This design was run with modified .lib files in place of the original ASAP7 PDK's. Gate delays, capacitances and power were changed (see the excerpt below), so these are not the results of the original ASAP7. The PDK's .lef, .gds and wire RC files are unchanged.

[src/rtl/timer_bank.sv]
// Bank of independent tick timers: each channel has its own prescaler, so its tick phase
// is aligned to its own start. Channels support one-shot or periodic expiry against a latched limit.
module timer_bank #(
    parameter int CLK_FREQ  = 50_000_000,
    parameter int TICK_FREQ = 1_000,
    parameter int N_CH      = 4,
    parameter int CNT_W     = 16
) (
    input  logic                    clk,
    input  logic                    rst,
    input  logic [N_CH-1:0]         start_i,
    input  logic [N_CH-1:0]         stop_i,
    input  logic [N_CH-1:0]         clr_i,
    input  logic [N_CH-1:0]         mode_i,
    input  logic [N_CH*CNT_W-1:0]   limit_i,
    output logic [N_CH*CNT_W-1:0]   count_o,
    output logic [N_CH-1:0]         running_o,
    output logic [N_CH-1:0]         expire_o
);

    localparam int DIV = (TICK_FREQ > 0) ? CLK_FREQ / TICK_FREQ : 0;
    localparam int PW  = (DIV > 1) ? $clog2(DIV) : 1;

    if (TICK_FREQ < 1 || DIV < 1 || (CLK_FREQ % TICK_FREQ) != 0 || N_CH < 1 || CNT_W < 1) begin : g_bad_param
        $error("timer_bank: CLK_FREQ/TICK_FREQ must be an integer >= 1, N_CH and CNT_W >= 1");
    end

    for (genvar c = 0; c < N_CH; c++) begin : g_ch
        logic [PW-1:0]    pre;
        logic [CNT_W-1:0] cnt;
        logic [CNT_W-1:0] lim;
        logic [CNT_W-1:0] lim_in;
        logic             mode;
        logic             run;
        logic             expire;

        assign lim_in = limit_i[c*CNT_W +: CNT_W];

        // Priority per edge: rst > clr > start > stop > tick.
        always_ff @(posedge clk) begin
            if (rst) begin
                pre    <= '0;
                cnt    <= '0;
                lim    <= '0;
                mode   <= 1'b0;
                run    <= 1'b0;
                expire <= 1'b0;
            end else if (clr_i[c]) begin
                pre    <= '0;
                cnt    <= '0;
                run    <= 1'b0;
                expire <= 1'b0;
            end else if (start_i[c]) begin
                pre    <= '0;
                cnt    <= '0;
                lim    <= lim_in;
                mode   <= mode_i[c];
                run    <= (lim_in != '0);
                // A zero limit expires immediately instead of running.
                expire <= (lim_in == '0);
            end else if (stop_i[c]) begin
                run    <= 1'b0;
                expire <= 1'b0;
            end else begin
                expire <= 1'b0;
                if (run) begin
                    if (pre == PW'(DIV - 1)) begin
                        pre <= '0;
                        if (cnt == lim - CNT_W'(1)) begin
                            expire <= 1'b1;
                            if (mode) begin
                                cnt <= '0;
                            end else begin
                                cnt <= lim;
                                run <= 1'b0;
                            end
                        end else begin
                            cnt <= cnt + CNT_W'(1);
                        end
                    end else begin
                        pre <= pre + PW'(1);
                    end
                end
            end
        end

        assign count_o[c*CNT_W +: CNT_W] = cnt;
        assign running_o[c]              = run;
        assign expire_o[c]               = expire;
    end

endmodule

[config.mk]
export PLATFORM = asap7
export DESIGN_NAME = timer_bank
export DESIGN_NICKNAME = d
export VERILOG_FILES = /design/src/rtl/timer_bank.sv
export SDC_FILE = /design/constraint.sdc
export NUM_CORES = 1
export LEC_CHECK = 0
export ABC_AREA = 1
export BUFFER_PORTS_ARGS = -buffer_cell BUFx3_ASAP7_75t_R
export CAP_MARGIN = 30
export CORE_ASPECT_RATIO = 1.5
export CORE_MARGIN = 2
export CORE_UTILIZATION = 55
export CORNER = TC
export DETAILED_ROUTE_END_ITERATION = 10
export GPL_ROUTABILITY_DRIVEN = 1
export PLACE_DENSITY = 0.79
export SLEW_MARGIN = 20
export SYNTH_ARGS = -nofsm -noshare
export SYNTH_HDL_FRONTEND = slang
export SYNTH_SLANG_ARGS = --single-unit
export TC_NLDM_LIB_FILES = /design/modified/asap7sc7p5t_AO_RVT_TT_nldm_211120.lib /design/modified/asap7sc7p5t_INVBUF_RVT_TT_nldm_220122.lib /design/modified/asap7sc7p5t_OA_RVT_TT_nldm_211120.lib /design/modified/asap7sc7p5t_SIMPLE_RVT_TT_nldm_211120.lib /design/modified/asap7sc7p5t_SEQ_RVT_TT_nldm_220123.lib
[constraint.sdc]
# times in ps, capacitances in fF
create_clock -name clk -period 320 [get_ports clk]
set_input_delay 64 -clock clk [delete_from_list [all_inputs] [get_ports clk]]
set_output_delay 64 -clock clk [all_outputs]
set_load 0.5 [all_outputs]
[asap7_excerpts/config.mk]
# Excerpt of asap7/config.mk
# The design's config.mk overrides what is set with ?=.
export DONT_USE_CELLS          = *x1p*_ASAP7* *xp*_ASAP7*
export DONT_USE_CELLS          += SDF* ICG*
export IO_PLACER_H             ?= M4
export IO_PLACER_V             ?= M5
export PLACE_DENSITY ?= 0.60
export MIN_ROUTING_LAYER       ?= M2
export MIN_CLK_ROUTING_LAYER   ?= M4
export MAX_ROUTING_LAYER       ?= M7
[asap7_excerpts/tech.lef]
# Excerpt of asap7/lef/asap7_tech_1x_201209.lef
LAYER M1
  TYPE ROUTING ;
  DIRECTION VERTICAL ;
  PITCH 0.036 ;
  WIDTH 0.018 ;
END M1
LAYER M2
  TYPE ROUTING ;
  DIRECTION HORIZONTAL ;
  WIDTH 0.018 ;
  PITCH 0.045 0.036 ;
END M2
LAYER M3
  TYPE ROUTING ;
  DIRECTION VERTICAL ;
  PITCH 0.036 ;
  WIDTH 0.018 ;
END M3
LAYER M4
  TYPE ROUTING ;
  DIRECTION HORIZONTAL ;
  PITCH 0.048 ;
  WIDTH 0.024 ;
END M4
LAYER M5
  TYPE ROUTING ;
  DIRECTION VERTICAL ;
  PITCH 0.048 ;
  WIDTH 0.024 ;
END M5
LAYER M6
  TYPE ROUTING ;
  DIRECTION HORIZONTAL ;
  PITCH 0.064 ;
  WIDTH 0.032 ;
END M6
LAYER M7
  TYPE ROUTING ;
  DIRECTION VERTICAL ;
  PITCH 0.064 ;
  WIDTH 0.032 ;
  TYPE ROUTING ;
  DIRECTION VERTICAL ;
END M7
# Excerpt of asap7/lef/asap7sc7p5t_28_R_1x_220121a.lef
SITE asap7sc7p5t
  CLASS CORE ;
  SIZE 0.054 BY 0.270 ;
END asap7sc7p5t
[asap7_excerpts/setRC.tcl]
# Excerpt of asap7/setRC.tcl
# Resistance in kohm and capacitance in fF, per um of wire. Final timing uses extracted values instead.
set_layer_rc -layer M2 -resistance 4.62311E-02 -capacitance 1.84542E-01
set_layer_rc -layer M3 -resistance 3.63251E-02 -capacitance 1.53955E-01
set_layer_rc -layer M4 -resistance 2.03083E-02 -capacitance 1.89434E-01
set_layer_rc -layer M5 -resistance 1.93005E-02 -capacitance 1.71593E-01
set_layer_rc -layer M6 -resistance 1.18619E-02 -capacitance 1.76146E-01
set_layer_rc -layer M7 -resistance 1.25311E-02 -capacitance 1.47030E-01
set_wire_rc -signal -resistance 3.23151E-02 -capacitance 1.73323E-01
set_wire_rc -clock -resistance 5.13971E-02 -capacitance 1.44549E-01
[asap7_excerpts/modified/cells.lib]
/* modified .lib (not the original values) */
/* An excerpt, not the whole library; the values are the modified ones that the flow read. Cells:
   for some kinds of gate, the type with the most total area after synthesis (run 1). It also covers
   part of the worst setup path after layout (run 1). Delay tables are given for some arcs of that
   path, cut to the rows and columns near its slews and loads. Where several tables fit an arc's
   edges, the slowest sets its delay; tables that set no delay on this path are left out. Further
   tables are examples, with their first few index points only. All files have the units and
   conditions of the first. Other cells, attributes and tables are omitted. */
/* /design/modified/asap7sc7p5t_AO_RVT_TT_nldm_211120.lib (modified) */
library (asap7sc7p5t_AO_RVT_TT_nldm_211120) {
  delay_model : table_lookup;
  capacitive_load_unit (1,ff);
  leakage_power_unit : "1pW";
  time_unit : "1ps";
  voltage_unit : "1V";
  nom_voltage : 0.7;
  lu_table_template (delay_template_7x7_x1) {
    variable_1 : input_net_transition;
    variable_2 : total_output_net_capacitance;
  }
  cell (AOI21x1_ASAP7_75t_R) {
    area : 0.11664;
    leakage_power () {
      value : 62.2099;
    }
    pin (Y) {
      direction : output;
      function : "(!A1 * !B) + (!A2 * !B)";
      timing () {
        related_pin : "A1";
        timing_sense : negative_unate;
        timing_type : combinational;
        cell_rise (delay_template_7x7_x1) {
          index_1 ("5, 10, 20");
          index_2 ("0.36, 0.72");
          values ( \
            "9.37535, 11.1287", \
            "10.8064, 12.5431", \
            "12.9416, 15.0323" \
          );
        }
      }
    }
    pin (A1) {
      direction : input;
      capacitance : 0.956767;
    }
    pin (A2) {
      direction : input;
      capacitance : 0.828429;
    }
    pin (B) {
      direction : input;
      capacitance : 0.975558;
    }
  }
}
/* /design/modified/asap7sc7p5t_INVBUF_RVT_TT_nldm_220122.lib (modified) */
library (asap7sc7p5t_INVBUF_RVT_TT_nldm_211120) {
  lu_table_template (delay_template_7x7_x1) {
    variable_1 : input_net_transition;
    variable_2 : total_output_net_capacitance;
  }
  cell (BUFx2_ASAP7_75t_R) {
    area : 0.0729;
    leakage_power () {
      value : 60.0274;
    }
    pin (Y) {
      direction : output;
      function : "A";
    }
    pin (A) {
      direction : input;
      capacitance : 0.625106;
    }
  }
  cell (BUFx6f_ASAP7_75t_R) {
    area : 0.1458;
    pin (Y) {
      direction : output;
      function : "A";
      timing () {
        related_pin : "A";
        timing_sense : positive_unate;
        timing_type : combinational;
        cell_fall (delay_template_7x7_x1) {
          index_1 ("20, 40");
          index_2 ("2.88, 5.76");
          values ( \
            "24.4495, 27.0007", \
            "31.3648, 34.0426" \
          );
        }
      }
    }
    pin (A) {
      direction : input;
      capacitance : 1.40736;
    }
  }
  cell (INVx1_ASAP7_75t_R) {
    area : 0.04374;
    leakage_power () {
      value : 21.9983;
    }
    pin (Y) {
      direction : output;
      function : "!A";
      timing () {
        related_pin : "A";
        timing_sense : negative_unate;
        timing_type : combinational;
        cell_rise (delay_template_7x7_x1) {
          index_1 ("5, 10, 20");
          index_2 ("0.72, 1.44, 2.88");
          values ( \
            "7.94322, 11.3174, 17.9118", \
            "10.0043, 13.3583, 19.9098", \
            "13.3322, 17.5589, 24.3393" \
          );
        }
      }
    }
    pin (A) {
      direction : input;
      capacitance : 0.595131;
    }
  }
}
/* /design/modified/asap7sc7p5t_OA_RVT_TT_nldm_211120.lib (modified) */
library (asap7sc7p5t_OA_RVT_TT_nldm_211120) {
  lu_table_template (delay_template_7x7_x1) {
    variable_1 : input_net_transition;
    variable_2 : total_output_net_capacitance;
  }
  cell (OA21x2_ASAP7_75t_R) {
    area : 0.10206;
    leakage_power () {
      value : 131.588;
    }
    pin (Y) {
      direction : output;
      function : "(A1 * B) + (A2 * B)";
      timing () {
        related_pin : "A1";
        timing_sense : positive_unate;
        timing_type : combinational;
        cell_rise (delay_template_7x7_x1) {
          index_1 ("5, 10");
          index_2 ("1.44, 2.88");
          values ( \
            "25.0315, 29.4081", \
            "26.8364, 31.21" \
          );
        }
      }
    }
    pin (A1) {
      direction : input;
      capacitance : 0.52695;
    }
    pin (A2) {
      direction : input;
      capacitance : 0.555646;
    }
    pin (B) {
      direction : input;
      capacitance : 0.544021;
    }
  }
}
/* /design/modified/asap7sc7p5t_SIMPLE_RVT_TT_nldm_211120.lib (modified) */
library (asap7sc7p5t_SIMPLE_RVT_TT_nldm_211120) {
  lu_table_template (delay_template_7x7_x1) {
    variable_1 : input_net_transition;
    variable_2 : total_output_net_capacitance;
  }
  power_lut_template (power_template_7x7_x1) {
    variable_1 : input_transition_time;
    variable_2 : total_output_net_capacitance;
  }
  cell (AND3x1_ASAP7_75t_R) {
    area : 0.08748;
    leakage_power () {
      value : 54.4104;
    }
    pin (Y) {
      direction : output;
      function : "(A * B * C)";
      timing () {
        related_pin : "A";
        timing_sense : positive_unate;
        timing_type : combinational;
        cell_rise (delay_template_7x7_x1) {
          index_1 ("5, 10");
          index_2 ("0.72, 1.44, 2.88");
          values ( \
            "21.6842, 25.4287, 31.8327", \
            "22.967, 26.7584, 33.0888" \
          );
        }
      }
    }
    pin (A) {
      direction : input;
      capacitance : 0.495394;
    }
    pin (B) {
      direction : input;
      capacitance : 0.464533;
    }
    pin (C) {
      direction : input;
      capacitance : 0.463924;
    }
  }
  cell (NAND2x1_ASAP7_75t_R) {
    area : 0.08748;
    leakage_power () {
      value : 46.5301;
    }
    pin (Y) {
      direction : output;
      function : "(!A) + (!B)";
    }
    pin (A) {
      direction : input;
      capacitance : 1.01989;
    }
    pin (B) {
      direction : input;
      capacitance : 1.02004;
    }
  }
  cell (NAND3x2_ASAP7_75t_R) {
    area : 0.2916;
    pin (Y) {
      direction : output;
      function : "(!A) + (!B) + (!C)";
      timing () {
        related_pin : "C";
        timing_sense : negative_unate;
        timing_type : combinational;
        cell_rise (delay_template_7x7_x1) {
          index_1 ("5, 10");
          index_2 ("1.44, 2.88, 5.76, 11.52");
          values ( \
            "16.9739, 20.57, 27.5689, 41.2595", \
            "19.0062, 22.6643, 29.7667, 43.4855" \
          );
        }
      }
    }
    pin (A) {
      direction : input;
      capacitance : 2.72316;
    }
    pin (B) {
      direction : input;
      capacitance : 2.6619;
    }
    pin (C) {
      direction : input;
      capacitance : 2.45621;
    }
  }
  cell (NOR2x1_ASAP7_75t_R) {
    area : 0.08748;
    leakage_power () {
      value : 38.5695;
    }
    pin (Y) {
      direction : output;
      function : "(!A * !B)";
      timing () {
        related_pin : "B";
        timing_sense : negative_unate;
        timing_type : combinational;
        cell_rise (delay_template_7x7_x1) {
          index_1 ("5, 10, 20");
          index_2 ("0.72, 1.44, 2.88");
          values ( \
            "6.49374, 8.81869, 13.3255", \
            "7.67363, 10.0562, 14.5142", \
            "9.69954, 12.5019, 17.0822" \
          );
        }
      }
      internal_power () {
        related_pin : "B";
        rise_power (power_template_7x7_x1) {
          index_1 ("5, 10");
          index_2 ("0.72, 1.44");
          values ( \
            "0.171061, 0.174413", \
            "0.165637, 0.170796" \
          );
        }
      }
    }
    pin (A) {
      direction : input;
      capacitance : 1.02139;
    }
    pin (B) {
      direction : input;
      capacitance : 1.03752;
    }
  }
  cell (OR4x1_ASAP7_75t_R) {
    area : 0.10206;
    leakage_power () {
      value : 46.19;
    }
    pin (Y) {
      direction : output;
      function : "(A) + (B) + (C) + (D)";
      timing () {
        related_pin : "A";
        timing_sense : positive_unate;
        timing_type : combinational;
        cell_rise (delay_template_7x7_x1) {
          index_1 ("5, 10");
          index_2 ("0.72, 1.44, 2.88");
          values ( \
            "13.7664, 16.8934, 22.8329", \
            "15.4952, 18.6075, 24.5524" \
          );
        }
      }
    }
    pin (A) {
      direction : input;
      capacitance : 0.733295;
    }
    pin (B) {
      direction : input;
      capacitance : 0.678782;
    }
    pin (C) {
      direction : input;
      capacitance : 0.673766;
    }
    pin (D) {
      direction : input;
      capacitance : 0.697695;
    }
  }
  cell (XOR2x2_ASAP7_75t_R) {
    area : 0.16038;
    leakage_power () {
      value : 98.1109;
    }
    pin (Y) {
      direction : output;
      function : "(A * !B) + (!A * B)";
      timing () {
        related_pin : "B";
        timing_sense : positive_unate;
        timing_type : combinational;
        when : "!A";
        cell_fall (delay_template_7x7_x1) {
          index_1 ("20, 40");
          index_2 ("1.44, 2.88");
          values ( \
            "21.2106, 23.7442", \
            "24.6403, 27.1822" \
          );
        }
      }
      internal_power () {
        related_pin : "B";
        when : "!A";
        rise_power (power_template_7x7_x1) {
          index_1 ("5, 10");
          index_2 ("1.44, 2.88");
          values ( \
            "0.146564, 0.151147", \
            "0.144489, 0.149326" \
          );
        }
      }
    }
    pin (A) {
      direction : input;
      capacitance : 0.782711;
    }
    pin (B) {
      direction : input;
      capacitance : 0.826226;
    }
  }
}
/* /design/modified/asap7sc7p5t_SEQ_RVT_TT_nldm_220123.lib (modified) */
library (asap7sc7p5t_SEQ_RVT_TT_nldm_220123) {
  lu_table_template (delay_template_7x7) {
    variable_1 : input_net_transition;
    variable_2 : total_output_net_capacitance;
  }
  power_lut_template (passive_power_template_7x1) {
    variable_1 : input_transition_time;
  }
  cell (DFFHQNx1_ASAP7_75t_R) {
    area : 0.2916;
    leakage_power () {
      value : 186.087;
    }
    pin (QN) {
      direction : output;
      function : "IQN";
    }
    pin (CLK) {
      direction : input;
      capacitance : 0.479483;
      internal_power () {
        when : "(!D * !QN)";
        fall_power (passive_power_template_7x1) {
          index_1 ("5, 10");
          values ( \
            "0.516453, 0.513365" \
          );
        }
      }
    }
    pin (D) {
      direction : input;
      capacitance : 0.56441;
    }
    ff (IQN,IQNN) {
      clocked_on : "CLK";
      next_state : "!D";
    }
  }
  cell (DFFHQNx2_ASAP7_75t_R) {
    area : 0.30618;
    pin (QN) {
      direction : output;
      function : "IQN";
      timing () {
        related_pin : "CLK";
        timing_sense : non_unate;
        timing_type : rising_edge;
        cell_fall (delay_template_7x7) {
          index_1 ("20, 40");
          index_2 ("1.44, 2.88, 5.76");
          values ( \
            "58.299, 63.9687, 72.7983", \
            "63.6246, 69.288, 78.1211" \
          );
        }
      }
    }
    pin (CLK) {
      direction : input;
      capacitance : 0.479608;
    }
    pin (D) {
      direction : input;
      capacitance : 0.564619;
    }
    ff (IQN,IQNN) {
      clocked_on : "CLK";
      next_state : "!D";
    }
  }
}
The following results are with the modified .lib, not the original.
After elaboration in Yosys (flattened, before gate mapping) --
Index checks and enable logic that the tools add are counted.
Storage, ports and cells: bits in latches 0, word-level logic and storage cells 136, memory bits (writable) 0, register bits 204, input bits 82, memories 0, memory bits (read-only) 0
Operators by class: div/mod/pow operators 0, magnitude comparators 0, mux-type cells 56, add/sub/neg operators 12, shift operators 0, equal/unequal tests 8, bitwise operators 8, reduce and logical (&&, ||, !) cells 28, multiply operators 0
Operators with widths (count):
- $mux W16 | 12
- $add A16 B1 Y16 const B | 8
- $eq A16 B16 Y1 | 4
- $eq A16 B16 Y1 const B | 4
- $logic_not A16 Y1 | 4
- $reduce_bool A16 Y1 | 4
- $sub A16 B1 Y16 const B | 4
- $mux W1 | 44
- $reduce_and A2 Y1 | 8
- $reduce_and A3 Y1 | 4
- $reduce_or A3 Y1 | 4
- $not A1 Y1 | 8
- $reduce_or A2 Y1 | 4

Longest topological paths before layout --
Gate-level depths: netlist (run 1).
word-level depth 7, mapped depth 16, mapped depth without buffers 15

Worst setup path before layout (run 1) --
No wires, ideal clock.
path kind reg2reg, start register g_ch[0].lim[0], end register g_ch[0].cnt[14], slack -51.8 ps, arrival time 352.9 ps, cell stages (with the launch flop) 14, data required time 301.1 ps, library setup time 18.9 ps, cells stage by stage DFFHQNx1 -> NAND3x1 -> NOR2x1 -> XOR2x2 -> XOR2x2 -> NOR2x2 -> NAND3x2 -> NOR3x2 -> BUFx12f -> NOR2x2 -> NOR2x1 -> NOR2x1 -> NOR2x1 -> NOR2x2
Between the ends: longest elaborated chain between the ends 3
RTL lines:
- start, declared | line 31 | logic [CNT_W-1:0] lim;
- start signal, assigned | line 56 | lim <= lim_in;
- $sub A16 B1 Y16 | line 69 | if (cnt == lim - CNT_W'(1)) begin
- $eq A16 B16 Y1 | line 69
- $mux W16 | line 69
- end signal, assigned | line 74 | cnt <= lim;
- end signal, assigned | line 78 | cnt <= cnt + CNT_W'(1);
- end, declared | line 30 | logic [CNT_W-1:0] cnt;
Every way passes these cells. A chain may end at the register's enable or synchronous reset.

Final worst setup path (run 1) --
start register g_ch[0].lim[0], end register g_ch[0].cnt[8]
The elaborated chain is that of the path after synthesis.

Cells and area after synthesis (run 1), for the excerpt's cell types --
Cells by type:
- DFFHQNx1 | count 204, area of all instances 59.486 µm²
- NOR2x1 | count 428, area of all instances 37.441 µm²
- XOR2x2 | count 146, area of all instances 23.415 µm²
- AOI21x1 | count 143, area of all instances 16.680 µm²
- INVx1 | count 327, area of all instances 14.303 µm²
- NAND2x1 | count 143, area of all instances 12.510 µm²
- AND3x1 | count 91, area of all instances 7.961 µm²
- OA21x2 | count 65, area of all instances 6.634 µm²
- BUFx2 | count 47, area of all instances 3.426 µm²
- OR4x1 | count 22, area of all instances 2.245 µm²
- BUFx6f | count 2, area of all instances 0.292 µm²
- NAND3x2 | count 1, area of all instances 0.292 µm²
- types not in the excerpt (25) | count 436, area of all instances 54.267 µm²
- all cells | count 2055, area of all instances 238.952 µm²

Cell delays on the worst setup path of the routed design (run 1) --
Extracted parasitics: loads include the wires, and delays are computed at the effective capacitance, not at the whole load.
Start of the path: path kind reg2reg, clock arrival at the launching flip-flop 98.2 ps
Arc by arc:
- DFFHQNx2 | timing arc CLK->QN, transitions rise->fall, input wire delay 0.0 ps, input transition 22.7 ps, fanout 3, load 4.63 fF, cell delay 69.8 ps, arrival at the output 168.0 ps
- BUFx6f | timing arc A->Y, transitions fall->fall, input wire delay 0.2 ps, input transition 36.1 ps, fanout 1, load 2.44 fF, cell delay 29.6 ps, arrival at the output 197.8 ps
- NAND3x2 | timing arc C->Y, transitions fall->rise, input wire delay 0.2 ps, input transition 9.7 ps, fanout 4, load 5.07 fF, cell delay 27.7 ps, arrival at the output 225.7 ps
- NOR2x1 | timing arc B->Y, transitions rise->fall, input wire delay 0.8 ps, input transition 44.2 ps, fanout 2, load 2.62 fF, cell delay 20.3 ps, arrival at the output 246.8 ps
- XOR2x2 | timing arc B->Y, transitions fall->fall, input wire delay 0.2 ps, input transition 24.0 ps, fanout 1, load 0.94 fF, cell delay 21.0 ps, arrival at the output 268.0 ps
- XOR2x2 | timing arc B->Y, transitions fall->rise, input wire delay 0.1 ps, input transition 7.1 ps, fanout 3, load 4.18 fF, cell delay 27.9 ps, arrival at the output 296.0 ps
- NOR2x2 | timing arc B->Y, transitions rise->fall, input wire delay 0.3 ps, input transition 17.6 ps, fanout 1, load 2.88 fF, cell delay 11.0 ps, arrival at the output 307.3 ps
- NAND3x2 | timing arc B->Y, transitions fall->rise, input wire delay 0.3 ps, input transition 13.3 ps, fanout 3, load 7.98 fF, cell delay 33.3 ps, arrival at the output 341.0 ps
- NOR3x2 | timing arc A->Y, transitions rise->fall, input wire delay 1.5 ps, input transition 57.7 ps, fanout 8, load 11.97 fF, cell delay 33.5 ps, arrival at the output 376.0 ps
- NOR2x1 | timing arc A->Y, transitions fall->rise, input wire delay 2.2 ps, input transition 44.8 ps, fanout 1, load 1.31 fF, cell delay 16.2 ps, arrival at the output 394.3 ps
- NOR2x1 | timing arc B->Y, transitions rise->fall, input wire delay 0.2 ps, input transition 16.6 ps, fanout 1, load 1.22 fF, cell delay 10.1 ps, arrival at the output 404.5 ps
- NOR2x1 | timing arc B->Y, transitions fall->rise, input wire delay 0.1 ps, input transition 12.4 ps, fanout 1, load 2.02 fF, cell delay 12.3 ps, arrival at the output 417.0 ps
- NOR2x1 | timing arc B->Y, transitions rise->fall, input wire delay 0.4 ps, input transition 19.6 ps, fanout 1, load 1.86 fF, cell delay 12.6 ps, arrival at the output 430.0 ps
- NOR2x1 | timing arc B->Y, transitions fall->rise, input wire delay 0.4 ps, input transition 14.9 ps, fanout 1, load 0.60 fF, cell delay 8.2 ps, arrival at the output 438.5 ps
At the end point: arrival time 438.6 ps, data required time 407.9 ps, slack -30.7 ps

The following results are with the modified .lib, not the original.
==> results of run 1 <==
power breakdown:
| group | total [mW] | internal [mW] | switching, mW | leakage (nW) |
|---|---|---|---|---|
| Sequential | 0.708 | 0.692 | 0.0162 | 36.7 |
| Combinational | 0.564 | 0.215 | 0.349 | 107 |
| Clock | 0.497 | 0.213 | 0.283 | 3.11 |
| Total | 1.77 | 1.12 | 0.648 | 146 |
sequential cells by signal, summed over array words and instances, names as in the netlist:
name         count
g_ch.cnt        64
g_ch.lim        64
g_ch.pre        64
g_ch.expire      4
g_ch.mode        4
g_ch.run         4
how the worst max path moves through the flow:
stage,from,to,cells past startpoint,slack (ps)
floorplan,g_ch[2].lim[1],g_ch[2].cnt[8],13,-41
global placement,g_ch[3].lim[1],g_ch[3].cnt[13],13,-26
detailed placement,g_ch[3].lim[1],g_ch[3].cnt[13],12,-32
CTS,g_ch[0].lim[0],g_ch[0].cnt[9],14,-23
global route,g_ch[1].lim[1],g_ch[1].cnt[4],13,-39
finish,g_ch[0].lim[0],g_ch[0].cnt[8],13,-31
synthesized netlist by cell type:
library cell / number
AND3x2_ASAP7_75t_R: 1
DFFHQNx1_ASAP7_75t_R: 204
XOR2x2_ASAP7_75t_R: 146
BUFx3_ASAP7_75t_R: 4
AOI211x1_ASAP7_75t_R: 3
AND4x2_ASAP7_75t_R: 1
BUFx12f_ASAP7_75t_R: 1
INVx5_ASAP7_75t_R: 1
OA211x2_ASAP7_75t_R: 1
XOR2x1_ASAP7_75t_R: 2
BUFx2_ASAP7_75t_R: 47
AND3x1_ASAP7_75t_R: 91
NOR3x2_ASAP7_75t_R: 2
BUFx6f_ASAP7_75t_R: 2
AOI21x1_ASAP7_75t_R: 143
AND2x2_ASAP7_75t_R: 63
AND4x1_ASAP7_75t_R: 26
NOR2x1_ASAP7_75t_R: 428
NOR3x1_ASAP7_75t_R: 112
XNOR2x2_ASAP7_75t_R: 26
AO21x1_ASAP7_75t_R: 38
INVx2_ASAP7_75t_R: 12
NAND3x1_ASAP7_75t_R: 16
OR2x2_ASAP7_75t_R: 10
AOI221x1_ASAP7_75t_R: 1
NAND2x1_ASAP7_75t_R: 143
OAI21x1_ASAP7_75t_R: 51
AOI22x1_ASAP7_75t_R: 1
OR4x1_ASAP7_75t_R: 22
NOR2x2_ASAP7_75t_R: 14
INVx4_ASAP7_75t_R: 1
NAND2x2_ASAP7_75t_R: 15
INVx1_ASAP7_75t_R: 327
OA21x2_ASAP7_75t_R: 65
OR3x1_ASAP7_75t_R: 20
NAND3x2_ASAP7_75t_R: 1
AND5x1_ASAP7_75t_R: 14
routing by layer:
layer	routed length, µm	GRT usage	share of wire	up-vias
M7	0	0	0	-
M6	0	0	0	0
M5	136	0.01820	0.025	0
M4	534	0.02758	0.097	112
M3	3068	0.2541	0.55	858
M2	1788	0.2061	0.32	9621
M1	-	-	-	7216
per-stage QoR:
stage	hold WS, ps	util	setup TNS, ps	power, mW
floorplan	50.89	-	-1258	1.117
global placement	52.25	0.6452	-1178	1.238
detailed placement	53.20	0.6452	-1515	1.245
CTS	0.3943	0.6716	-1044	1.760
global route	0.008465	0.6763	-1965	1.819
finish	3.022	0.6763	-1218	1.769
worst register-to-register path, stage delays in order (launching register included):
cell	delay, ps
DFFHQNx2_ASAP7_75t_R	70
BUFx6f_ASAP7_75t_R	30
NAND3x2_ASAP7_75t_R	28
NOR2x1_ASAP7_75t_R	21
XOR2x2_ASAP7_75t_R	21
XOR2x2_ASAP7_75t_R	28
NOR2x2_ASAP7_75t_R	11
NAND3x2_ASAP7_75t_R	34
NOR3x2_ASAP7_75t_R	35
NOR2x1_ASAP7_75t_R	18
NOR2x1_ASAP7_75t_R	10
NOR2x1_ASAP7_75t_R	12
NOR2x1_ASAP7_75t_R	13
NOR2x1_ASAP7_75t_R	9
cells by family (layout without fill, tap and decap cells):
kind of cell    after synthesis  after routing  share of synthesized area
xor+xnor                    174            174                     0.1169
compound gates              303            303                     0.1405
buf+inv                     395            774                    0.08170
simple gates                979            985                     0.4119
flops                       204            204                     0.2489
repair_timing:
action | CTS | global route
hold buffers | 28 | 0
pin swaps | 84 | 53
resized for setup | 56 | 22
gates cloned | 5 | 2
endpoints found under the setup margin | 75 | 79
endpoints found under the hold margin | 28 | 0
setup buffers | 10 | 9
final cells by class:
| type | instances | share of cell area |
|---|---|---|
| clock buffer | 16 | 0.01499 |
| clock inverter | 4 | 0.001165 |
| inverter | 341 | 0.05418 |
| multi-input combinational | 1462 | 0.5730 |
| sequential | 204 | 0.2069 |
| tap | 186 | 0.01884 |
| timing repair buffer | 412 | 0.1306 |
| timing repair inverter | 1 | 0.0003038 |
==> flow_summary.toml, run 1 <==
[final_layout]
syn_to_final_growth_pct = 20.50
final_area_um2 = 287.9
layout.cells.non_filler = 2626
final_layout_size_suffix_gt1_frac = 0.3570
final_common_cell = "NOR2x1_ASAP7_75t_R"
diodes = 0
final.fill_count = 2097
layout_common_cells = "415 x NOR2x1_ASAP7_75t_R, 350 x BUFx3_ASAP7_75t_R, 305 x INVx1_ASAP7_75t_R"
final-seq-area_um2 = 59.56
finish.net_count = 2516
multi_input_area_um2 = 165.0

[hold_path]
whs_endpoint = "g_ch[3].pre[0]"
hold-path-cell-count = 4
timing.hold.worst.start = "stop_i[3]"
hold_class = "primary input to register"

[timing]
maxSlewHeadroom = 0.6468
report.final.slew_viol_count = 0
worstMarginPinSlew_ps = 113.0
max_clock_freq_mhz = 2852
worst_slack_ps = -30.69
setup_viol = 68
grt_setup_unrepaired = "true"
finClkSkew_ps = 9.234
report.final.hold_viol_count = 0
min_period_over_period = 1.096
final_period_minus_worst_setup_slack_ps = 350.7

[clocking]
cts-root-buf = "BUFx8_ASAP7_75t_R"
cts_tree = "built"
insertion_delay_ps = 98
clockBufferDepth = 3
h-tree-depth = 1
clock-sinks = 204
tritoncts.num_buffers = 12
path_clk_slew_ps = 23

[grt]
grt_max_degree = 32
grt_first_pass_wirelength_um = 8645
grt_overflow = 0
first_global_vias = 17500
grt.total_usage = 0.1061

[detailed_routing]
detail_route.wirelength_um = 5528
detail_route.first_pass.iterations = 3
ant_nets = 0
detail_route.wl_per_cell_um = 2.105
drtIter0Drc = 180
post-route-drc-count = 0
dr_total_vias = 17810
via_to_cell_ratio = 6.781

[setup_path]
r2r-start = "g_ch[0].lim[0]"
crit_buf_inv = 1
crit-reg2reg-capture = "g_ch[0].cnt[8]"
worstRegToRegCells = 13
cp.arrival_ps = 439
worst-r2r-setup-slack_ps = -31
critical_path.startpoint_type = "register"
worstPathMaxFanout = 8
slowest_delay_ps = 70
worst_path_dominant_cell_family = "simple AND/OR/NAND/NOR gates"
worstSetupPathType = "register to register"
worst-endpoint-required_ps = 408
crit_path_top_delay_cell = "DFFHQNx2_ASAP7_75t_R"
setup.worst_path.end_class = "register"
timing.critical_path.mode_cell = "NOR2x1_ASAP7_75t_R"
worstPathCellList = "BUFx6f, NAND3x2, NOR2x1, XOR2x2, XOR2x2, NOR2x2, NAND3x2, NOR3x2, NOR2x1, NOR2x1, NOR2x1, NOR2x1, NOR2x1"

[yosys]
post_synth_inst_count = 2055
postSynthRegisterBits = 204
ys_top_cells_by_area = "DFFHQNx1_ASAP7_75t_R 25%, NOR2x1_ASAP7_75t_R 16%, XOR2x2_ASAP7_75t_R 9.8%, NOR3x1_ASAP7_75t_R 7.5%, AOI21x1_ASAP7_75t_R 7.0%"
syn-cell-area_um2 = 239.0
synth_fp_nets = 2137
seq_area_frac_synth = 0.2489
synth_area_per_cell_um2 = 0.1163
synth_top_area_frac = 0.2489
yosys.cell_types.count = 37
yosys_warnings = 1
synth_top_area_cell = "DFFHQNx1_ASAP7_75t_R"

[status]
run_status = "finished with violations"
failing_checks = "negative setup slack"

[floorplanning]
pin_count = 154
fp.dieW_um = 21.02
height_of_the_die_um = 29.53
initial_core_util = 0.5612
floorplan.die_area_um2 = 620.6
design.core.area_um2 = 425.8
placement_rows = 93

[placed_design]
dpl.hpwl_um = 4433
dpl_worst_slack_ps = -32.25
gpl.final_weighted_congestion = 0.6215
dpl_cell_area_um2 = 274.7
dp_cells = 2554
portBuffers = 153

[pwr]
static_leakage_nw = 146.3
pwr_density_nw_per_um2 = 6144
power.ir.vdd_worst_v = 0.003342

[run]
cap_violations = 0
(Power assumes the default switching activity.)
==> run 2, diff against run 1 <==
--- a/config.mk
+++ b/config.mk
@@ -15,6 +15,7 @@
 export DETAILED_ROUTE_END_ITERATION = 10
 export GPL_ROUTABILITY_DRIVEN = 1
 export PLACE_DENSITY = 0.79
+export SKIP_LAST_GASP = 1
 export SLEW_MARGIN = 20
 export SYNTH_ARGS = -nofsm -noshare
 export SYNTH_HDL_FRONTEND = slang
The following results are with the modified .lib, not the original.
==> run 2 against run 1 <==
The flow still finishes with violations (negative setup slack). Die area stayed put. Routed wire length is 0.18% higher. Maximum frequency hardly changed. Clock skew is essentially flat. Global-route usage hardly changed. Critical path depth is 1 higher. First-iteration DRC count is 14% lower. Register-to-register slack about the same. Sequential power about the same. Utilization rose by 0.051 points. Count of clock-buffer cells in the layout stayed put. Critical path type unchanged. Largest cell class unchanged.
==> flow_summary.toml, run 2 (synthesis results as in run 1) <==
[final_layout]
final_layout_size_suffix_gt1_frac = 0.3571
layout_common_cells = "415 x NOR2x1_ASAP7_75t_R, 354 x BUFx3_ASAP7_75t_R, 308 x INVx1_ASAP7_75t_R"
syn_to_final_growth_pct = 20.59
final_core_utilization = 0.6768
final.fill_count = 2100
largestRegisters = "g_ch.cnt: 64 flops, g_ch.lim: 64 flops, g_ch.pre: 64 flops"
final_common_cell = "NOR2x1_ASAP7_75t_R"
layout.cells.non_filler = 2628
diodes = 0
finish.net_count = 2518

[pwr]
combPwrFrac = 0.320
power.ir.vdd_worst_v = 0.003355
static_leakage_nw = 146.3
pwr_density_nw_per_um2 = 6147
switching_share = 0.3666
power.switching_uw = 649.4
clockPowerShare = 0.280
internal_power_mw = 1.122
sequentialPowerShare = 0.400

[grt]
grt_max_degree = 32
grt_first_pass_wirelength_um = 8647
first_global_vias = 17500
grt_overflow = 0
grt.total_usage = 0.1061

[setup_path]
worst-endpoint-required_ps = 408
cp.arrival_ps = 439
worstSetupPathType = "register to register"
worstPathMaxFanout = 8
worst-r2r-setup-slack_ps = -31
setup.worst_path.end_class = "register"
r2r-start = "g_ch[0].lim[1]"
worstRegToRegCells = 14
crit-reg2reg-capture = "g_ch[0].cnt[8]"
timing.critical_path.mode_cell = "NOR2x1_ASAP7_75t_R"
slowest_delay_ps = 69
worstPathCellList = "NAND2x2, NOR2x2, NAND2x2, NOR2x2, XOR2x2, XOR2x2, NOR2x2, NAND2x2, NOR3x2, NOR2x1, NOR2x1, NOR2x1, NOR2x1, NOR2x1"
critical_path.startpoint_type = "register"
crit_path_top_delay_cell = "DFFHQNx2_ASAP7_75t_R"

[timing]
maxSlewHeadroom = 0.6373
worstMarginPinSlew_ps = 116.0
report.final.slew_viol_count = 0
grt_setup_unrepaired = "true"
final_period_minus_worst_setup_slack_ps = 350.6
max_clock_freq_mhz = 2852
setup_viol = 68
finClkSkew_ps = 9.277
report.final.hold_viol_count = 0
worst_slack_ps = -30.62
min_period_over_period = 1.096

[status]
run_status = "finished with violations"
failing_checks = "negative setup slack"

[detailed_routing]
detail_route.first_pass.iterations = 4
wl_m3_um = 3063
detail_route.wirelength_um = 5538
post-route-drc-count = 0
dr_total_vias = 17810
wirelength_m2_um = 1786
detail_route.wl_per_cell_um = 2.107
ant_nets = 0
routed-wl-m4_um = 544
drtIter0Drc = 155
via_to_cell_ratio = 6.776

[floorplanning]
fp.dieW_um = 21.02
height_of_the_die_um = 29.53
floorplan.die_area_um2 = 620.6
pin_count = 154
design.core.area_um2 = 425.8
initial_core_util = 0.5612
placement_rows = 93

[clocking]
tritoncts.num_buffers = 12
path_clk_slew_ps = 22
cts-root-buf = "BUFx8_ASAP7_75t_R"
insertion_delay_ps = 98
clock-sinks = 204
cts_tree = "built"
h-tree-depth = 1
clockBufferDepth = 3

[placed_design]
dp_cells = 2554
portBuffers = 153
gpl.final_weighted_congestion = 0.6215
dpl.hpwl_um = 4433

[hold_path]
timing.hold.worst.start = "stop_i[3]"
hold_class = "primary input to register"
hold-path-cell-count = 4
whs_endpoint = "g_ch[3].pre[0]"

[run]
cap_violations = 0
-- run 2: cell type report --
cell class,count,area (µm²),share of cell area
Multi-Input combinational cell,1462,165.1,0.5730
Sequential cell,204,59.56,0.2067
Timing Repair Buffer,415,37.82,0.1313
Inverter,341,15.57,0.05404
Tap cell,186,5.424,0.01882
Clock buffer,16,4.316,0.01498
Clock inverter,4,0.3353,0.001164
-- run 2: worst max-delay path: cells and delay by family (launching register included) --
| kind | cells | cell delay (ps) |
|---|---|---|
| DFF | 1 | 69 |
| and+or+nand+nor | 12 | 213 |
| xor gates and xnor gates | 2 | 52 |
-- run 2: timing repair --
| item | in CTS | in global routing |
|---|---|---|
| cloned | 5 | 1 |
| hold buffers | 28 | 0 |
| endpoints found under the hold margin | 28 | 0 |
| setup endpoints to repair | 75 | 79 |
| gates resized for setup | 51 | 25 |
| pin swaps | 82 | 52 |
| setup buffers | 10 | 12 |
-- run 2: through the flow --
stage	instance area (µm²)	setup slack (ps)	TNS, ps	hold slack (ps)	power [mW]
floorplan	240.4	-41.14	-1258	50.89	1.117
global placement	274.7	-25.97	-1178	52.25	1.238
detailed placement	274.7	-32.25	-1515	53.20	1.245
CTS	285.9	-23.07	-1059	0.3943	1.760
global route	288.1	-39.39	-1975	0.008465	1.821
finish	288.1	-30.62	-1247	3.011	1.771
-- run 2: worst max-delay path by stage --
stage / start / endpoint / depth (start not counted)
after floorplan: g_ch[2].lim[1] / g_ch[2].cnt[8] / 13
after global placement: g_ch[3].lim[1] / g_ch[3].cnt[13] / 13
after detailed placement: g_ch[3].lim[1] / g_ch[3].cnt[13] / 12
after CTS: g_ch[1].lim[1] / g_ch[1].run / 12
after global routing: g_ch[0].lim[1] / g_ch[0].cnt[8] / 14
final: g_ch[0].lim[1] / g_ch[0].cnt[8] / 14
-- run 2: metal layers --
metal	part of all wire	track usage
M7	0.00036	0
M6	0	0
M5	0.025	0.01820
M4	0.098	0.02758
M3	0.55	0.2541
M2	0.32	0.2062
-- run 2: power by group through the flow --
stage / sequential, mW / clock [mW] / combinational (mW)
after CTS: 0.709 / 0.501 / 0.549
final: 0.708 / 0.496 / 0.567
after floorplan: 0.740 / 0 / 0.377
after detailed placement: 0.736 / 0 / 0.509
after global placement: 0.736 / 0 / 0.502
after global routing: 0.709 / 0.523 / 0.589
==> run 3, diff against run 2 <==
--- a/config.mk
+++ b/config.mk
@@ -5,16 +5,17 @@
 export SDC_FILE = /design/constraint.sdc
 export NUM_CORES = 1
 export LEC_CHECK = 0
-export ABC_AREA = 1
+export ABC_AREA = 0
 export BUFFER_PORTS_ARGS = -buffer_cell BUFx3_ASAP7_75t_R
 export CAP_MARGIN = 30
 export CORE_ASPECT_RATIO = 1.5
 export CORE_MARGIN = 2
 export CORE_UTILIZATION = 55
 export CORNER = TC
+export CTS_BUF_LIST = BUFx8_ASAP7_75t_R
 export DETAILED_ROUTE_END_ITERATION = 10
 export GPL_ROUTABILITY_DRIVEN = 1
-export PLACE_DENSITY = 0.79
+export PLACE_DENSITY = 0.8
 export SKIP_LAST_GASP = 1
 export SLEW_MARGIN = 20
 export SYNTH_ARGS = -nofsm -noshare
The following results are with the modified .lib, not the original.
==> run 3 against run 2 <==
Flip-flop and latch count unchanged. Critical endpoint is now g_ch[3].cnt[9]. Routed wire length down 13%. Synthesized cell count down 24%. Setup slack worse by 57 ps. Clock skew down 3.2 ps. The flow still finishes with violations (negative setup slack). Via count down 10%. Clock power up 1%. Non-clock buffer count up 83.
==> flow_summary.toml, run 3 <==
[detailed_routing]
detail_route.wirelength_um = 4829
via_to_cell_ratio = 7.507
detail_route.first_pass.iterations = 4
ant_nets = 0
wl_m3_um = 2583
post-route-drc-count = 0
wirelength_m2_um = 1513
drtIter0Drc = 318
routed-wl-m4_um = 535
detail_route.wl_per_cell_um = 2.274
dr_total_vias = 15950

[floorplanning]
height_of_the_die_um = 26.72
placement_rows = 83
pin_count = 154
design.core.area_um2 = 337.6
fp.dieW_um = 19.15
floorplan.die_area_um2 = 511.6
initial_core_util = 0.5607

[final_layout]
largestRegisters = "g_ch.cnt: 64 flops, g_ch.lim: 64 flops, g_ch.pre: 64 flops"
final_area_um2 = 237.7
syn_to_final_growth_pct = 25.57
final_core_utilization = 0.7040
final_layout_size_suffix_gt1_frac = 0.4576
finish.net_count = 2024
layout_common_cells = "455 x BUFx3_ASAP7_75t_R, 202 x DFFHQNx1_ASAP7_75t_R, 158 x INVx1_ASAP7_75t_R"
final.fill_count = 1647
final_common_cell = "BUFx3_ASAP7_75t_R"
diodes = 0

[timing]
maxSlewHeadroom = 0.4514
min_period_over_period = 1.275
worst_slack_ps = -87.98
report.final.hold_viol_count = 0
timing.hold.ws_ps = 4.945
report.final.slew_viol_count = 0
worstMarginPinSlew_ps = 175.5
max_clock_freq_mhz = 2451
final_period_minus_worst_setup_slack_ps = 408.0
finClkSkew_ps = 6.116
setup_viol = 87
grt_setup_unrepaired = "true"
setup_tns_ps = -4619

[clocking]
cts-root-buf = "BUFx8_ASAP7_75t_R"
cts_tree = "built"
clock-sinks = 204
h-tree-depth = 1
tritoncts.num_buffers = 22
insertion_delay_ps = 98
clockBufferDepth = 3
path_clk_slew_ps = 21

[setup_path]
cp.arrival_ps = 489
setup.worst_path.end_class = "register"
crit-reg2reg-capture = "g_ch[3].cnt[9]"
crit_path_top_delay_cell = "OR5x2_ASAP7_75t_R"
worst_path_dominant_cell_family = "simple AND/OR/NAND/NOR gates"
worstRegToRegCells = 10
slowest_delay_ps = 67
worstPathCellList = "BUFx3, AND5x2, XNOR2x2, OR4x1, OR3x1, OR5x2, BUFx6f, OA21x2, AO21x1, AOI221x1"
cp_num_cells = 10
worstSetupPathType = "register to register"
r2r-start = "g_ch[3].lim[2]"
crit_buf_inv = 2
critical_path.startpoint_type = "register"
worst-r2r-setup-slack_ps = -88
worst-endpoint-required_ps = 401
worstPathMaxFanout = 8

[placed_design]
dpl_worst_slack_ps = -89.21
dpl_cell_area_um2 = 223.6
dpl.hpwl_um = 3685
gpl.final_weighted_congestion = 0.6152
portBuffers = 153

[pwr]
power.switching_uw = 452.2
pwr_density_nw_per_um2 = 6335
switching_share = 0.3003
combPwrFrac = 0.193
clockPowerShare = 0.334
power.ir.vdd_worst_v = 0.003351
internal_power_mw = 1.054
sequentialPowerShare = 0.473
static_leakage_nw = 141.5

[run]
cap_violations = 0

[yosys]
seq_area_frac_synth = 0.3143
postSynth.asyncResetShare = 0
post-synth-top-count-cell = "DFFHQNx1_ASAP7_75t_R"
post_synth_inst_count = 1568
postSynth.topFlopCell = "DFFHQNx1_ASAP7_75t_R"
syn-cell-area_um2 = 189.3
postSynthRegisterBits = 204
yosys_warnings = 1
yosys.cell_types.count = 34
synth_fp_nets = 1650
ys_top_cells_by_area = "DFFHQNx1_ASAP7_75t_R 31%, AO21x1_ASAP7_75t_R 6.7%, BUFx2_ASAP7_75t_R 5.7%, OA211x2_ASAP7_75t_R 5.5%, NAND2x1_ASAP7_75t_R 5.4%"
synth_top_area_cell = "DFFHQNx1_ASAP7_75t_R"
synth.top_cells.by_count = "204 x DFFHQNx1_ASAP7_75t_R, 159 x INVx1_ASAP7_75t_R, 148 x BUFx2_ASAP7_75t_R, 146 x AO21x1_ASAP7_75t_R, 116 x NAND2x1_ASAP7_75t_R"
synth_area_per_cell_um2 = 0.1207
synth_top_area_frac = 0.3143

[status]
run_status = "finished with violations"
failing_checks = "negative setup slack"

[grt]
grt_max_degree = 73
grt_overflow = 0
grt_first_pass_wirelength_um = 7406
grt.total_usage = 0.1091
first_global_vias = 14940

[hold_path]
hold_class = "primary input to register"
hold-path-cell-count = 2
whs_endpoint = "g_ch[0].mode"
timing.hold.worst.start = "mode_i[0]"
-- run 3: how the worst max path moves through the flow --
stage          slack (ps)              end      startpoint
2_1_floorplan        -105  g_ch[1].cnt[14]  g_ch[1].cnt[0]
3_3_place_gp          -87   g_ch[3].cnt[9]  g_ch[3].lim[1]
3_5_place_dp          -89   g_ch[3].cnt[9]  g_ch[3].lim[1]
4_1_cts               -91   g_ch[3].cnt[9]  g_ch[3].lim[2]
5_1_grt               -96   g_ch[3].cnt[9]  g_ch[3].lim[2]
6_report              -88   g_ch[3].cnt[9]  g_ch[3].lim[2]
-- run 3: cell families (layout without fill, tap and decap cells) --
kind of cell | Yosys count | after routing | share of synthesized area
AO/OA/AOI/OAI | 383 | 383 | 0.2239
adder cells (fa/ha/maj) | 1 | 1 | 0.0006932
flip-flops | 204 | 204 | 0.3143
XOR/XNOR | 95 | 95 | 0.08049
buffers and inverters | 312 | 697 | 0.09666
AND/OR/NAND/NOR | 573 | 578 | 0.2840
-- run 3: cell type report --
| cell class | count | area, µm² | share of cell area |
|---|---|---|---|
| multi-input combinational | 1057 | 116.2 | 0.4887 |
| sequential | 204 | 59.52 | 0.2504 |
| timing repair buffer | 498 | 44.61 | 0.1877 |
| inverter | 159 | 7.100 | 0.02987 |
| tap | 166 | 4.841 | 0.02036 |
| clock buffer | 27 | 4.724 | 0.01987 |
| clock inverter | 13 | 0.7436 | 0.003128 |
-- run 3: timing repair --
item / CTS / global route
endpoints found under the setup margin: 90 / 95
setup buffers: 20 / 15
cloned: 10 / 0
resized for setup: 37 / 23
endpoints found under the hold margin: 3 / 14
hold buffers: 6 / 14
pin swaps: 55 / 48
-- run 3: power groups by stage --
stage	logic (mW)	clock network (mW)	registers [mW]
2_1_floorplan	0.196	0	0.742
3_3_place_gp	0.264	0	0.737
3_5_place_dp	0.268	0	0.738
4_1_cts	0.278	0.504	0.712
5_1_grt	0.302	0.531	0.712
6_report	0.291	0.503	0.712
-- run 3: per-layer routing --
metal | part of all wire | GRT usage | vias to the layer above
M1 | - | - | 6225
M2 | 0.31 | 0.2084 | 8572
M3 | 0.53 | 0.2517 | 994
M4 | 0.11 | 0.03342 | 154
M5 | 0.041 | 0.03083 | 0
M6 | 0 | 0 | 0
M7 | 0 | 0 | -
-- run 3: through the flow --
stage	power, mW	std cells
after floorplan	0.9382	1568
after global placement	1.001	2022
after detailed placement	1.005	2022
after CTS	1.494	2097
after global routing	1.545	2124
final	1.506	2124
-- run 3: worst register-to-register path, stage delays in order (launching register included) --
cell and delay, ps:
DFFHQNx1_ASAP7_75t_R 53, BUFx3_ASAP7_75t_R 28, AND5x2_ASAP7_75t_R 41, XNOR2x2_ASAP7_75t_R 25, OR4x1_ASAP7_75t_R 36, OR3x1_ASAP7_75t_R 33, OR5x2_ASAP7_75t_R 67, BUFx6f_ASAP7_75t_R 34
OA21x2_ASAP7_75t_R 29, AO21x1_ASAP7_75t_R 27, AOI221x1_ASAP7_75t_R 18
